`config.mk`:
```
export PLATFORM = asap7
export DESIGN_NAME = bike_mode_sequencer
export DESIGN_NICKNAME = d
export VERILOG_FILES = /design/src/rtl/bike_mode_sequencer.sv
export SDC_FILE = /design/constraint.sdc
export NUM_CORES = 1
export LEC_CHECK = 0
export BUFFER_PORTS_ARGS = -buffer_cell BUFx2_ASAP7_75t_R
export CAP_MARGIN = 20
export CORE_AREA = 1 1 5.1 5.3
export CORNER = TC
export CTS_CLUSTER_DIAMETER = 15
export DETAILED_ROUTE_END_ITERATION = 7
export DIE_AREA = 0 0 6.1 6.3
export PLACE_DENSITY = 0.71
export SLEW_MARGIN = 20
export SYNTH_ARGS = -nofsm -noshare
export SYNTH_HDL_FRONTEND = slang
export SYNTH_SLANG_ARGS = --single-unit
```
`constraint.sdc`:
```
# times in ps, capacitances in fF
create_clock -name clk -period 210 [get_ports clk]
set_input_delay 42 -clock clk [delete_from_list [all_inputs] [get_ports clk]]
set_output_delay 42 -clock clk [all_outputs]
set_load 3 [all_outputs]
```
`src/rtl/bike_mode_sequencer.sv`:
```
// bike_mode_sequencer: OFF/ON/OFF/FLASH_k ring sequencer with one-hot mode select and speed-button routing.
// Define BIKE_IDLE_OFF_EN to compile in the idle auto-off counter; otherwise idle_off is tied to 0.
module bike_mode_sequencer #(
  parameter int NUM_FLASH = 2,
  parameter int RESET_INDEX = 0,
  parameter int IDLE_CYCLES = 1000,
  localparam int L = 2 * (NUM_FLASH + 1),
  localparam int IW = $clog2(L)
) (
  input  logic                 clk,
  input  logic                 reset,
  input  logic                 next,
  input  logic                 prev,
  input  logic                 up_button,
  input  logic                 down_button,
  output logic [NUM_FLASH+1:0] state,
  output logic [IW-1:0]        mode_index,
  output logic [NUM_FLASH-1:0] shift_left,
  output logic [NUM_FLASH-1:0] shift_right,
  output logic                 idle_off
);
  if (NUM_FLASH < 1 || RESET_INDEX < 0 || RESET_INDEX >= L || IDLE_CYCLES < 2) begin : g_bad_params
    $error("bike_mode_sequencer: illegal parameter set");
  end
  // Even indices are OFF; odd index 2k+1 selects bit k+1 (ON is k=0).
  function automatic logic [NUM_FLASH+1:0] decode(input logic [IW-1:0] idx);
    return idx[0] ? {{(NUM_FLASH+1){1'b0}}, 1'b1} << ((idx >> 1) + 1'b1)
                  : {{(NUM_FLASH+1){1'b0}}, 1'b1};
  endfunction
  logic [IW-1:0] idx_inc, idx_dec, idx_nxt;
  logic          timeout;
  assign idx_inc = (mode_index == IW'(L - 1)) ? '0 : mode_index + 1'b1;
  assign idx_dec = (mode_index == '0) ? IW'(L - 1) : mode_index - 1'b1;
  // A timeout only fires in a cycle without activity, so it never competes with next/prev.
  assign idx_nxt = ((next && !prev) || timeout) ? idx_inc
                 : (prev && !next) ? idx_dec
                 : mode_index;
  // Index and its decoded one-hot are registered together so they never disagree.
  always_ff @(posedge clk or negedge reset) begin
    if (!reset) begin
      mode_index <= IW'(RESET_INDEX);
      state      <= decode(IW'(RESET_INDEX));
    end else begin
      mode_index <= idx_nxt;
      state      <= decode(idx_nxt);
    end
  end
  // Buttons are masked while reset is low since the registered state may already select a flash.
  assign shift_left  = (reset && up_button && !down_button) ? state[NUM_FLASH+1:2] : '0;
  assign shift_right = (reset && down_button && !up_button) ? state[NUM_FLASH+1:2] : '0;
`ifdef BIKE_IDLE_OFF_EN
  localparam int CW = $clog2(IDLE_CYCLES);
  logic [CW-1:0] idle_cnt;
  logic          act;
  assign act     = next || prev || up_button || down_button;
  assign timeout = mode_index[0] && !act && (idle_cnt == CW'(IDLE_CYCLES - 1));
  // Counts idle cycles while lit; any activity, OFF, or the timeout itself restarts it.
  always_ff @(posedge clk or negedge reset) begin
    if (!reset) begin
      idle_cnt <= '0;
      idle_off <= 1'b0;
    end else begin
      idle_cnt <= (!mode_index[0] || act || timeout) ? '0 : idle_cnt + 1'b1;
      idle_off <= timeout;
    end
  end
`else
  assign timeout  = 1'b0;
  assign idle_off = 1'b0;
`endif
endmodule

```
# After elaboration in Yosys (flattened, before gate mapping)

Cells that the tools add are included.

Latch bits: 0
Bits in writable memories: 0
Input bits: 6
Memories: 0
Logic and storage cells: 25
ROM bits: 0
Flip-flop bits (word level): 7

Multiply operators: 0
Equal/unequal tests: 1
Shift-type cells: 1
Reduce and logical (&&, ||, !) cells: 11
Muxes and demuxes: 7
Bitwise operators: 0
Add/sub/neg operators: 3
Divide/modulo/power cells: 0
Order comparisons: 0

Operator list:

| kind                                              | number |
|---|---|
| 2-to-1 mux 3 bit                                  | 4 |
| logical AND 1 bit                                 | 6 |
| zero test 1 bit                                   | 4 |
| 2-to-1 mux 2 bit                                  | 2 |
| 2-to-1 mux 4 bit                                  | 1 |
| left shift 1 x 3 -> 4 bit (first input constant)  | 1 |
| adder 2 x 1 -> 3 bit (second input constant)      | 1 |
| adder 3 x 1 -> 3 bit (second input constant)      | 1 |
| == test 3 bit (second input constant)             | 1 |
| zero test 3 bit                                   | 1 |
| subtractor 3 x 1 -> 3 bit (second input constant) | 1 |

# Depth between registers and ports, before layout

Gate-level depths: netlist (run 1).

Depth after elaboration: 7
Gate-level depth with buffers: 5
Gate-level depth less buffers: 4

# Worst setup path before layout (run 1)

No wires, ideal clock.

Path kind: flip-flop to flip-flop
From: register mode_index[2]
To: register state[2]
Path buffers: 0
Cell stages (with the launch flop): 5
Setup slack: 18.9 ps
Arrival time: 172.1 ps
Period minus slack after synthesis: 191.1 ps
Cell sequence: DFFASRHQNx1 -> INVx2 -> AND4x1 -> OA21x2 -> AO21x1

Longest elaborated chain between the ends: 7
Elaborated cells between the ends (all ways): 11
Those cells by class: add/sub (3); eq/ne (1); shift (1); mux (5); reduce/logical (1)

Ends and longest elaborated chain:

| item                                                                | RTL line | RTL |
|---|---|---|
| from (decl)                                                         | 17       | `output logic [IW-1:0] mode_index,` |
| from (signal assigned)                                              | 41       | `mode_index <= IW'(RESET_INDEX);` |
| from (signal assigned)                                              | 44       | `mode_index <= idx_nxt;` |
| subtractor 3 x 1 -> 3 bit / zero test 3 bit (equally long branches) | 33       | `assign idx_dec = (mode_index == '0) ? IW'(L - 1) : mode_index - 1'b1;` |
| 2-to-1 mux 3 bit                                                    | 33       |  |
| 2-to-1 mux 3 bit                                                    | 36       | `: (prev && !next) ? idx_dec` |
| 2-to-1 mux 3 bit *                                                  | 35       | `assign idx_nxt = ((next && !prev) \|\| timeout) ? idx_inc` |
| adder 2 x 1 -> 3 bit                                                | 27       | `return idx[0] ? {{(NUM_FLASH+1){1'b0}}, 1'b1} << ((idx >> 1) + 1'b1)` |
| left shift 1 x 3 -> 4 bit                                           | 27       |  |
| 2-to-1 mux 4 bit *                                                  | 27       |  |
| to (signal assigned)                                                | 42       | `state <= decode(IW'(RESET_INDEX));` |
| to (signal assigned)                                                | 45       | `state <= decode(idx_nxt);` |
| to (decl)                                                           | 16       | `output logic [NUM_FLASH+1:0] state,` |

Every way passes the cells marked *; elsewhere a longest branch is shown, timed or not.

# Worst setup path in the final report (run 1)

From: register mode_index[1]
To: register mode_index[2]

Longest elaborated chain between the ends: 4
Elaborated cells between the ends (all ways): 8
Those cells by class: add/sub (2); eq/ne (1); mux (4); reduce/logical (1)

Ends and longest elaborated chain:

| item                                                                | RTL line | RTL |
|---|---|---|
| subtractor 3 x 1 -> 3 bit / zero test 3 bit (equally long branches) | 33       |  |
| 2-to-1 mux 3 bit                                                    | 33       |  |
| 2-to-1 mux 3 bit                                                    | 36       |  |
| 2-to-1 mux 3 bit *                                                  | 35       |  |
| named net idx_nxt[2]                                                | 30       | `logic [IW-1:0] idx_inc, idx_dec, idx_nxt;` |

The timed path passes the listed nets; every way through them passes the cells marked *.

==> load_flow_metrics.sql, run 1 <==
INSERT INTO impl_metrics (metric_group, metric, value, unit) VALUES
('timing', 'timing_hold_violations_final', '0', ''),
('hold_path', 'holdCritPathClass', 'in -> async', ''),
('finish', 'nNetsFinal', '94', ''),
('pwr', 'leakagePower', '7.60', 'nW'),
('finish', 'num_antenna_cells', '0', ''),
('setup_path', 'reg2reg_slack', '5', 'ps'),
('placed_design', 'place_hpwl', '105', 'microns'),
('placed_design', 'gp_congestion', '0.486', ''),
('setup_path', 'endpoint_kind', 'flop', ''),
('route', 'total_wire_length', '133', 'microns'),
('cts', 'tritoncts', 'done', ''),
('route', 'antenna_violating_nets_post_route', '0', ''),
('global_route', 'grt_max_degree', '10', ''),
('global_route', 'grt_util_m3', '0.0887', ''),
('cts', 'ctsLongestPathBuffers', '2', ''),
('timing', 'period_share', '0.976', ''),
('cts', 'htreeDepth', '1', ''),
('floorplan', 'io_pins', '18', ''),
('cts', 'ctsRootBufferMaster', 'BUFx2_ASAP7_75t_R', ''),
('timing', 'grt_setup_unrepaired', 'false', ''),
('floorplan', 'fp.coreArea', '16.4', 'sq um'),
('route', 'vias', '586', ''),
('timing', 'timing_max_transition_violations_final', '0', ''),
('global_route', 'wire_length_of_the_first_global_routing_pass', '219', 'microns'),
('finish', 'layout.cells.non_filler', '117', ''),
('global_route', 'global_route.usage.m4', '0.0206', ''),
('timing', 'worst-slew-pin-transition', '51.0', 'ps'),
('pwr', 'ratio_of_total_power_to_cell_area', '28700', 'nW/um^2'),
('cts', 'post_cts_hold_buffer_count', '0', ''),
('global_route', 'grt_most_used_layer', 'M3', ''),
('floorplan', 'initial_utilization', '0.437', ''),
('setup_path', 'cp_data_required_time', '230', 'ps'),
('route', 'vias_per_cell', '5.01', ''),
('finish', 'final_layout_size_suffix_gt1_frac', '0.460', ''),
('global_route', 'grtUsageTotal', '0.0445', ''),
('finish', 'area_growth_syn_to_layout', '41.5', '%'),
('cts', 'clock_latency', '38', 'ps'),
('global_route', 'global_route.overflow_total', '0', ''),
('logic_synthesis', 'post_synth_instance_area', '7.17', 'sq um'),
('floorplan', 'die_x', '6.10', 'microns'),
('logic_synthesis', 'gate_count_of_the_mapped_netlist', '59', ''),
('global_route', 'grt_pass1_vias', '554', ''),
('floorplan', 'dieArea', '38.4', 'sq um'),
('route', 'drt_initial_violations', '8', ''),
('setup_path', 'worstReg2RegStart', 'mode_index[1]', ''),
('placed_design', 'buffer_ports.inserted', '16', ''),
('logic_synthesis', 'ys_ff_latch', '7', ''),
('timing', 'timing.fmax', '4880', 'MHz'),
('timing', 'worst_clock_skew', '3.23', 'ps'),
('route', 'routedWlPerCell', '1.14', 'microns'),
('job', 'maxCapViolCount', '0', ''),
('setup_path', 'worst_r2r_path_depth', '5', ''),
('global_route', 'grt_use_m2', '0.0796', ''),
('logic_synthesis', 'yosys_warnings', '1', ''),
('cts', 'tritoncts_num_sinks', '7', ''),
('timing', 'finalWorstPathRequiredPeriod', '205', 'ps'),
('timing', 'final.setup.tns', '0', 'ps'),
('setup_path', 'critPathKind', 'reg -> reg', ''),
('cts', 'cts.clk_slew.worst_paths', '18', 'ps'),
('placed_design', 'placedCellCount', '110', ''),
('pwr', 'vdd_ir_drop_max', '5.18', 'mV'),
('logic_synthesis', 'synth_sequential_area_ratio', '0.370', ''),
('timing', 'setup_viol', '0', ''),
('finish', 'most_common_library_cell_in_the_layout_ignoring_fill_and_taps', 'BUFx2_ASAP7_75t_R', ''),
('finish', 'commonest_non_fill_non_tap_cells_in_the_layout', 'BUFx2_ASAP7_75t_R, INVx1_ASAP7_75t_R, DFFASRHQNx1_ASAP7_75t_R, TIEHIx1_ASAP7_75t_R', ''),
('status', 'run_status', 'completed', ''),
('route', 'detail_route.drc_violations', '0', ''),
('floorplan', 'fp-row-count', '15', ''),
('logic_synthesis', 'synth_cell_type_count', '22', ''),
('setup_path', 'cp_max_fo', '3', ''),
('setup_path', 'reg2reg_to', 'mode_index[2]', ''),
('floorplan', 'die_h', '6.30', 'microns'),
('setup_path', 'worst-endpoint-arrival', '225', 'ps'),
('timing', 'max_slew_margin', '0.841', ''),
('finish', 'layout.filler_cells', '87', ''),
('setup_path', 'worstSetupStartpointType', 'flop', ''),
('route', 'detail_route.first_pass.iterations', '2', ''),
('cts', 'cts-buffers-inserted', '3', ''),
('logic_synthesis', 'avgSynthCellArea', '0.122', 'sq um');
==> layout make-up <==
cell class | count | area, sq um | area share
multi-input combinational | 33 | 3.31 | 0.326
sequential | 7 | 2.65 | 0.261
tie | 8 | 0.350 | 0.0345
clock buffer | 4 | 0.423 | 0.0417
inverter | 13 | 0.671 | 0.0661
tap | 30 | 0.875 | 0.0862
timing repair buffer | 22 | 1.87 | 0.184
==> metrics by stage <==
step                instance area (sq um)  utilization  setup WS, ps  hold slack, ps  power [W]
CTS                                  9.94        0.606          4.37            11.5   0.000281
global placement                     9.29        0.566          21.7            55.2   0.000219
floorplan                            7.44            -          18.9            15.3   0.000191
finish                               10.1        0.619          4.98            11.0   0.000291
global route                         10.1        0.619        0.0243            10.3   0.000301
detailed placement                   9.29        0.566          19.3            55.2   0.000221
==> where the power goes <==
part | switching, W | total, W | internal, W
Clock | 0.0000160 | 0.0000504 | 0.0000344
Sequential | 0.0000142 | 0.0000776 | 0.0000634
Combinational | 0.0000802 | 0.000163 | 0.0000828
==> Yosys cell counts (all sizes together) <==
cell,instances,area (sq um)
INV,13,0.671
DFFASRHQN,7,2.65
AND3,6,0.525
NOR2,6,0.525
AND4,4,0.408
BUF,4,0.452
OR3,4,0.350
OA21,3,0.306
XNOR2,3,0.496
AND2,2,0.175
AO21,2,0.190
AND5,1,0.117
OA211,1,0.117
OR4,1,0.102
TIEHI,1,0.0437
TIELO,1,0.0437
==> worst max-delay path, stage by stage (launching register included) <==
cell and delay (ps):
DFFASRHQNx1_ASAP7_75t_R 77, BUFx6f_ASAP7_75t_R 29, NOR2x1_ASAP7_75t_R 16, AND3x1_ASAP7_75t_R 26, OR3x1_ASAP7_75t_R 17, OA21x2_ASAP7_75t_R 21
==> flip-flops by register name, indices dropped and copies added, names as in the netlist <==
signal and cells:
state 4, mode_index 3
==> worst max path at each step <==
stage	slack, ps	cells after the start	endpoint	start
floorplan	19	4	state[2]	mode_index[2]
global placement	22	5	mode_index[2]	next
detailed placement	19	4	state[3]	mode_index[1]
CTS	4	3	mode_index[0]	mode_index[0]
global route	0.02	3	mode_index[0]	mode_index[0]
finish	5	5	mode_index[2]	mode_index[1]
==> what timing repair did <==
item,4_1_cts,5_1_grt
setup buffers,2,1
setup endpoints to repair,1,2
gates cloned,0,0
resized for setup,0,1
==> routing by layer <==
| metal | vias to the layer above | wire length [microns] |
|---|---|---|
| M7 | - | 0 |
| M6 | 0 | 0 |
| M5 | 0 | 6 |
| M4 | 6 | 21 |
| M3 | 40 | 67 |
| M2 | 307 | 38 |
| M1 | 233 | - |
==> cell families after synthesis <==
| group | synth area share |
|---|---|
| buffers and inverters | 0.157 |
| other | 0.0122 |
| AOI/OAI and AO/OA | 0.0854 |
| and+or+nand+nor | 0.307 |
| DFF | 0.370 |
| xor gates and xnor gates | 0.0691 |
No activity file was read; power rests on OpenSTA's default activity.
==> run 2, diff against run 1 <==
==> constraint.sdc (replaced) <==
# times in ps, capacitances in fF
create_clock -name clk -period 244 [get_ports clk]
set_input_delay 48.8 -clock clk [delete_from_list [all_inputs] [get_ports clk]]
set_output_delay 48.8 -clock clk [all_outputs]
set_load 3 [all_outputs]
==> run 2 against run 1 <==
Compared with the run above:
- clock skew fell by 1.4 ps
- sequential power shrank 2%
- first-iteration DRC count fell by 100%
- hold slack better by 10 ps
- die area stayed put
==> load_flow_metrics.sql, run 2 (synthesized netlist as in run 1, its figures left out) <==
INSERT INTO impl_metrics (metric_group, metric, value, unit) VALUES
('finish', 'nNetsFinal', '90', ''),
('timing', 'timing_max_transition_violations_final', '0', ''),
('global_route', 'wire_length_of_the_first_global_routing_pass', '205', 'microns'),
('route', 'wl_m4', '18', 'microns'),
('global_route', 'grt_pass1_vias', '544', ''),
('finish', 'biggestRegsByFlops', 'state x4, mode_index x3', ''),
('setup_path', 'endpoint_kind', 'output pin', ''),
('route', 'drt_initial_violations', '0', ''),
('cts', 'cts.repair_timing.setup_buffer_count', '0', ''),
('route', 'antenna_violating_nets_post_route', '0', ''),
('setup_path', 'critPathLaunch', 'mode_index[0]', ''),
('route', 'total_wire_length', '119', 'microns'),
('global_route', 'grt_max_degree', '10', ''),
('setup_path', 'reg2reg_slack', '39', 'ps'),
('floorplan', 'dieArea', '38.4', 'sq um'),
('pwr', 'vdd_ir_drop_max', '4.69', 'mV'),
('route', 'detail_route.first_pass.iterations', '1', ''),
('setup_path', 'worst_r2r_path_depth', '4', ''),
('timing', 'max_slew_margin', '0.725', ''),
('route', 'routedWlPerCell', '1.05', 'microns'),
('cts', 'ctsLongestPathBuffers', '2', ''),
('timing', 'worst_clock_skew', '1.83', 'ps'),
('placed_design', 'gp_congestion', '0.476', ''),
('route', 'detail_route.drc_violations', '0', ''),
('pwr', 'leakagePower', '6.55', 'nW'),
('floorplan', 'initial_utilization', '0.437', ''),
('setup_path', 'cp_max_fo', '9', ''),
('floorplan', 'fp.coreArea', '16.4', 'sq um'),
('setup_path', 'worstSetupStartpointType', 'flop', ''),
('status', 'run_status', 'completed', ''),
('timing', 'period_share', '0.931', ''),
('floorplan', 'io_pins', '18', ''),
('finish', 'most_common_library_cell_in_the_layout_ignoring_fill_and_taps', 'BUFx2_ASAP7_75t_R', ''),
('floorplan', 'die_x', '6.10', 'microns'),
('pwr', 'ratio_of_total_power_to_cell_area', '22400', 'nW/um^2'),
('route', 'route.top_layer_used', 'M5', ''),
('timing', 'finalWorstPathRequiredPeriod', '227', 'ps'),
('finish', 'num_antenna_cells', '0', ''),
('finish', 'largest_register_ffs', '4', ''),
('setup_path', 'worst-endpoint-arrival', '178', 'ps'),
('route', 'm3_length', '57', 'microns'),
('route', 'wirelength_m2', '37', 'microns'),
('finish', 'final_layout_size_suffix_gt1_frac', '0.434', ''),
('cts', 'cts_resized', '0', ''),
('cts', 'clock_latency', '36', 'ps'),
('setup_path', 'cp_data_required_time', '195', 'ps'),
('placed_design', 'buffer_ports.inserted', '16', ''),
('timing', 'timing.fmax', '4400', 'MHz'),
('finish', 'area_growth_syn_to_layout', '32.3', '%'),
('global_route', 'global_route.overflow_total', '0', ''),
('hold_path', 'holdCritPathClass', 'in -> async', ''),
('finish', 'largest_register', 'state', ''),
('placed_design', 'place_hpwl', '98.3', 'microns'),
('floorplan', 'die_h', '6.30', 'microns'),
('route', 'vias', '536', ''),
('timing', 'hold_slack', '21.1', 'ps'),
('timing', 'worst-slew-pin-transition', '88.1', 'ps'),
('setup_path', 'critPathKind', 'reg -> out', ''),
('timing', 'setup_viol', '0', ''),
('cts', 'tritoncts', 'done', ''),
('floorplan', 'fp-row-count', '15', ''),
('route', 'vias_per_cell', '4.74', ''),
('cts', 'tritoncts_num_sinks', '7', ''),
('timing', 'final.setup.tns', '0', 'ps'),
('timing', 'grt_setup_unrepaired', 'false', ''),
('timing', 'timing_hold_violations_final', '0', ''),
('cts', 'ctsRootBufferMaster', 'BUFx2_ASAP7_75t_R', ''),
('setup_path', 'reg2reg_to', 'mode_index[2]', ''),
('finish', 'commonest_non_fill_non_tap_cells_in_the_layout', 'BUFx2_ASAP7_75t_R, INVx1_ASAP7_75t_R, DFFASRHQNx1_ASAP7_75t_R, TIEHIx1_ASAP7_75t_R', ''),
('cts', 'cts.clk_slew.worst_paths', '15', 'ps'),
('job', 'maxCapViolCount', '0', ''),
('global_route', 'grtUsageTotal', '0.0409', ''),
('cts', 'htreeDepth', '1', ''),
('setup_path', 'worstReg2RegStart', 'mode_index[0]', ''),
('cts', 'post_cts_hold_buffer_count', '0', ''),
('cts', 'cts-buffers-inserted', '3', ''),
('setup_path', 'worst_setup_path_endpoint', 'mode_index[0]', '');
==> run 2: power breakdown <==
group          total [W]  internal (W)  leakage, nW  switching (W)
Combinational   0.000109     0.0000542         5.12      0.0000547
Clock          0.0000283     0.0000165        0.273      0.0000118
Sequential     0.0000758     0.0000548         1.16      0.0000210
Total           0.000213      0.000125         6.55      0.0000875
==> run 2: worst max-delay path, stage by stage, from the launching register on <==
cell and delay, ps:
DFFASRHQNx1_ASAP7_75t_R 92, INVx3_ASAP7_75t_R 21, BUFx2_ASAP7_75t_R 27
==> run 2: how the worst min path moves through the flow <==
stage / startpoint / to / cells after the start
global placement: reset / state[1] / 2
global route: reset / mode_index[1] / 2
finish: reset / state[1] / 2
floorplan: reset / state[0] / 0
detailed placement: reset / mode_index[1] / 2
CTS: reset / mode_index[1] / 2
==> run 2: stage by stage <==
step	area [sq um]	total power (W)	setup WS, ps	util	cells
final	9.49	0.000213	16.7	0.579	113
after global routing	9.49	0.000222	9.64	0.579	113
after CTS	9.49	0.000215	16.3	0.579	113
after detailed placement	9.20	0.000186	43.4	0.561	109
after global placement	9.20	0.000186	46.6	0.561	109
after floorplan	7.44	0.000164	52.9	-	65
==> run 2: area by class of cell <==
cell class,instances,area (sq um)
tie,8,0.350
multi-input combinational,33,3.31
clock buffer,4,0.292
sequential,7,2.65
timing repair buffer,18,1.34
fill,100,6.91
tap,30,0.875
inverter,13,0.671
==> run 2: per-layer routing <==
| metal | up-vias | GRT usage |
|---|---|---|
| M1 | 226 | - |
| M2 | 272 | 0.0705 |
| M3 | 34 | 0.0814 |
| M4 | 4 | 0.0183 |
| M5 | 0 | 0.0305 |
| M6 | 0 | 0 |
| M7 | - | 0 |
==> run 3, diff against run 2 <==
==> constraint.sdc (replaced) <==
# times in ps, capacitances in fF
create_clock -name clk -period 244 [get_ports clk]
set_input_delay 48.8 -clock clk [delete_from_list [all_inputs] [get_ports clk]]
set_output_delay 48.8 -clock clk [all_outputs]
set_load 1 [all_outputs]
==> run 3 against run 2 <==
Compared with the run above:
- total power is 0.15% higher
- clock skew is 0.72 ps higher
- critical path depth is the same
- non-clock buffer count decreased by 1
- via count down 4.3%
- die area unchanged
- first-iteration DRC count rose by 1
- wire length decreased by 1.7%
- setup slack better by 0.72 ps
- design area up 0.46%
- flip-flop and latch count is the same
- critical path type unchanged
==> load_flow_metrics.sql, run 3 (synthesized netlist as in run 1, its figures left out) <==
INSERT INTO impl_metrics (metric_group, metric, value, unit) VALUES
('floorplan', 'fp.coreArea', '16.4', 'sq um'),
('cts', 'cts.clk_slew.worst_paths', '16', 'ps'),
('cts', 'cts_resized', '0', ''),
('finish', 'nNetsFinal', '89', ''),
('setup_path', 'reg2reg_to', 'mode_index[2]', ''),
('route', 'total_wire_length', '117', 'microns'),
('timing', 'worst_clock_skew', '2.56', 'ps'),
('setup_path', 'endpoint_kind', 'output pin', ''),
('cts', 'tritoncts', 'done', ''),
('pwr', 'leakagePower', '6.69', 'nW'),
('finish', 'biggestRegsByFlops', 'state x4, mode_index x3', ''),
('finish', 'commonest_non_fill_non_tap_cells_in_the_layout', 'BUFx2_ASAP7_75t_R, INVx1_ASAP7_75t_R, DFFASRHQNx1_ASAP7_75t_R, TIEHIx1_ASAP7_75t_R', ''),
('floorplan', 'die_x', '6.10', 'microns'),
('finish', 'largest_register', 'state', ''),
('timing', 'grt_setup_unrepaired', 'false', ''),
('floorplan', 'die_h', '6.30', 'microns'),
('cts', 'htreeDepth', '1', ''),
('finish', 'area_growth_syn_to_layout', '32.9', '%'),
('finish', 'layout.cells.non_filler', '112', ''),
('pwr', 'ratio_of_total_power_to_cell_area', '22400', 'nW/um^2'),
('setup_path', 'cp_max_fo', '9', ''),
('timing', 'hold_slack', '5.57', 'ps'),
('timing', 'period_share', '0.928', ''),
('finish', 'layout.filler_cells', '102', ''),
('setup_path', 'top_family_by_delay_on_critical_path', 'flip-flops', ''),
('setup_path', 'critPathLaunch', 'mode_index[0]', ''),
('timing', 'timing_hold_violations_final', '0', ''),
('setup_path', 'critPathKind', 'reg -> out', ''),
('cts', 'ctsRootBufferMaster', 'BUFx2_ASAP7_75t_R', ''),
('floorplan', 'io_pins', '18', ''),
('placed_design', 'place_hpwl', '102', 'microns'),
('setup_path', 'critPathSlowestCell', 'DFFASRHQNx1_ASAP7_75t_R', ''),
('placed_design', 'gp_congestion', '0.486', ''),
('timing', 'timing.fmax', '4410', 'MHz'),
('placed_design', 'placedCellCount', '108', ''),
('route', 'route.top_layer_used', 'M5', ''),
('route', 'wirelength_m2', '38', 'microns'),
('timing', 'timing_max_transition_violations_final', '0', ''),
('route', 'detail_route.drc_violations', '0', ''),
('floorplan', 'dieArea', '38.4', 'sq um'),
('global_route', 'grt_max_degree', '10', ''),
('floorplan', 'fp-row-count', '15', ''),
('placed_design', 'buffer_ports.inserted', '16', ''),
('setup_path', 'reg2reg_slack', '35', 'ps'),
('setup_path', 'worstSetupStartpointType', 'flop', ''),
('cts', 'clock_latency', '37', 'ps'),
('pwr', 'vdd_ir_drop_max', '4.07', 'mV'),
('timing', 'setup_viol', '0', ''),
('timing', 'finalWorstPathRequiredPeriod', '227', 'ps'),
('route', 'drt_initial_violations', '1', ''),
('setup_path', 'cp_num_buf_inv', '2', ''),
('finish', 'most_common_library_cell_in_the_layout_ignoring_fill_and_taps', 'BUFx2_ASAP7_75t_R', ''),
('global_route', 'grtUsageTotal', '0.0432', ''),
('timing', 'final.setup.tns', '0', 'ps'),
('route', 'antenna_violating_nets_post_route', '0', ''),
('global_route', 'global_route.overflow_total', '0', ''),
('timing', 'worst-slew-pin-transition', '91.4', 'ps'),
('route', 'detail_route.first_pass.iterations', '2', ''),
('route', 'wl_m4', '15', 'microns'),
('status', 'run_status', 'completed', ''),
('cts', 'cts-buffers-inserted', '3', ''),
('route', 'vias', '513', ''),
('cts', 'cts.repair_timing.setup_buffer_count', '0', ''),
('job', 'maxCapViolCount', '0', ''),
('route', 'm3_length', '57', 'microns'),
('setup_path', 'worstPathCellList', 'INVx3, BUFx2', ''),
('route', 'vias_per_cell', '4.58', ''),
('setup_path', 'worst_r2r_path_depth', '4', ''),
('route', 'routedWlPerCell', '1.04', 'microns'),
('hold_path', 'holdCritPathClass', 'in -> async', ''),
('setup_path', 'crit_path_max_incr_delay', '94', 'ps'),
('finish', 'final_layout_size_suffix_gt1_frac', '0.427', ''),
('setup_path', 'cp_data_required_time', '195', 'ps'),
('finish', 'num_antenna_cells', '0', ''),
('global_route', 'grt_pass1_vias', '540', ''),
('global_route', 'wire_length_of_the_first_global_routing_pass', '210', 'microns'),
('cts', 'ctsLongestPathBuffers', '2', ''),
('finish', 'largest_register_ffs', '4', ''),
('setup_path', 'worst-endpoint-arrival', '178', 'ps'),
('floorplan', 'initial_utilization', '0.437', ''),
('setup_path', 'worstReg2RegStart', 'mode_index[0]', ''),
('timing', 'max_slew_margin', '0.714', ''),
('cts', 'post_cts_hold_buffer_count', '0', ''),
('cts', 'tritoncts_num_sinks', '7', '');
==> run 3: report_power, final <==
part	total [W]	internal [W]	switching (W)
Sequential	0.0000762	0.0000547	0.0000215
Clock	0.0000423	0.0000296	0.0000127
Combinational	0.0000947	0.0000534	0.0000412
Total	0.000213	0.000138	0.0000755
==> run 3: worst register-to-register path, delay by kind of cell (launching register included) <==
kind / cells / stage delay (ps)
simple gates: 3 / 76
compound gates: 1 / 21
flops: 1 / 94
==> run 3: stage by stage <==
step | power (W) | cell area, sq um | worst slack, ps | util
after floorplan | 0.000151 | 7.44 | 60.9 | -
after global placement | 0.000172 | 9.11 | 36.0 | 0.556
after detailed placement | 0.000172 | 9.11 | 33.5 | 0.556
after CTS | 0.000215 | 9.54 | 17.4 | 0.581
after global routing | 0.000222 | 9.54 | 10.9 | 0.581
final | 0.000213 | 9.54 | 17.5 | 0.581
==> run 3: area by class of cell <==
class                   instances  area [sq um]  share of cell area
inverters                      13         0.671              0.0703
well taps                      30         0.875              0.0917
flip-flops and latches          7          2.65               0.278
repair buffers                 17          1.25               0.131
multi-input cells              33          3.31               0.347
tie cells                       8         0.350              0.0367
clock buffers                   4         0.423              0.0443
==> run 3: how the worst max path moves through the flow <==
stage          cells after the start              to  slack, ps
2_1_floorplan                      4        state[2]         61
3_3_place_gp                       5  shift_right[0]         36
3_5_place_dp                       5   shift_left[1]         34
4_1_cts                            2   mode_index[0]         17
5_1_grt                            2   mode_index[0]         11
6_report                           2   mode_index[0]         17
==> run 3: per-layer routing <==
layer	GRT usage	vias up
M2	0.0790	255
M1	-	223
M4	0.0229	6
M5	0.0283	0
M3	0.0830	29
M6	0	0
M7	0	-
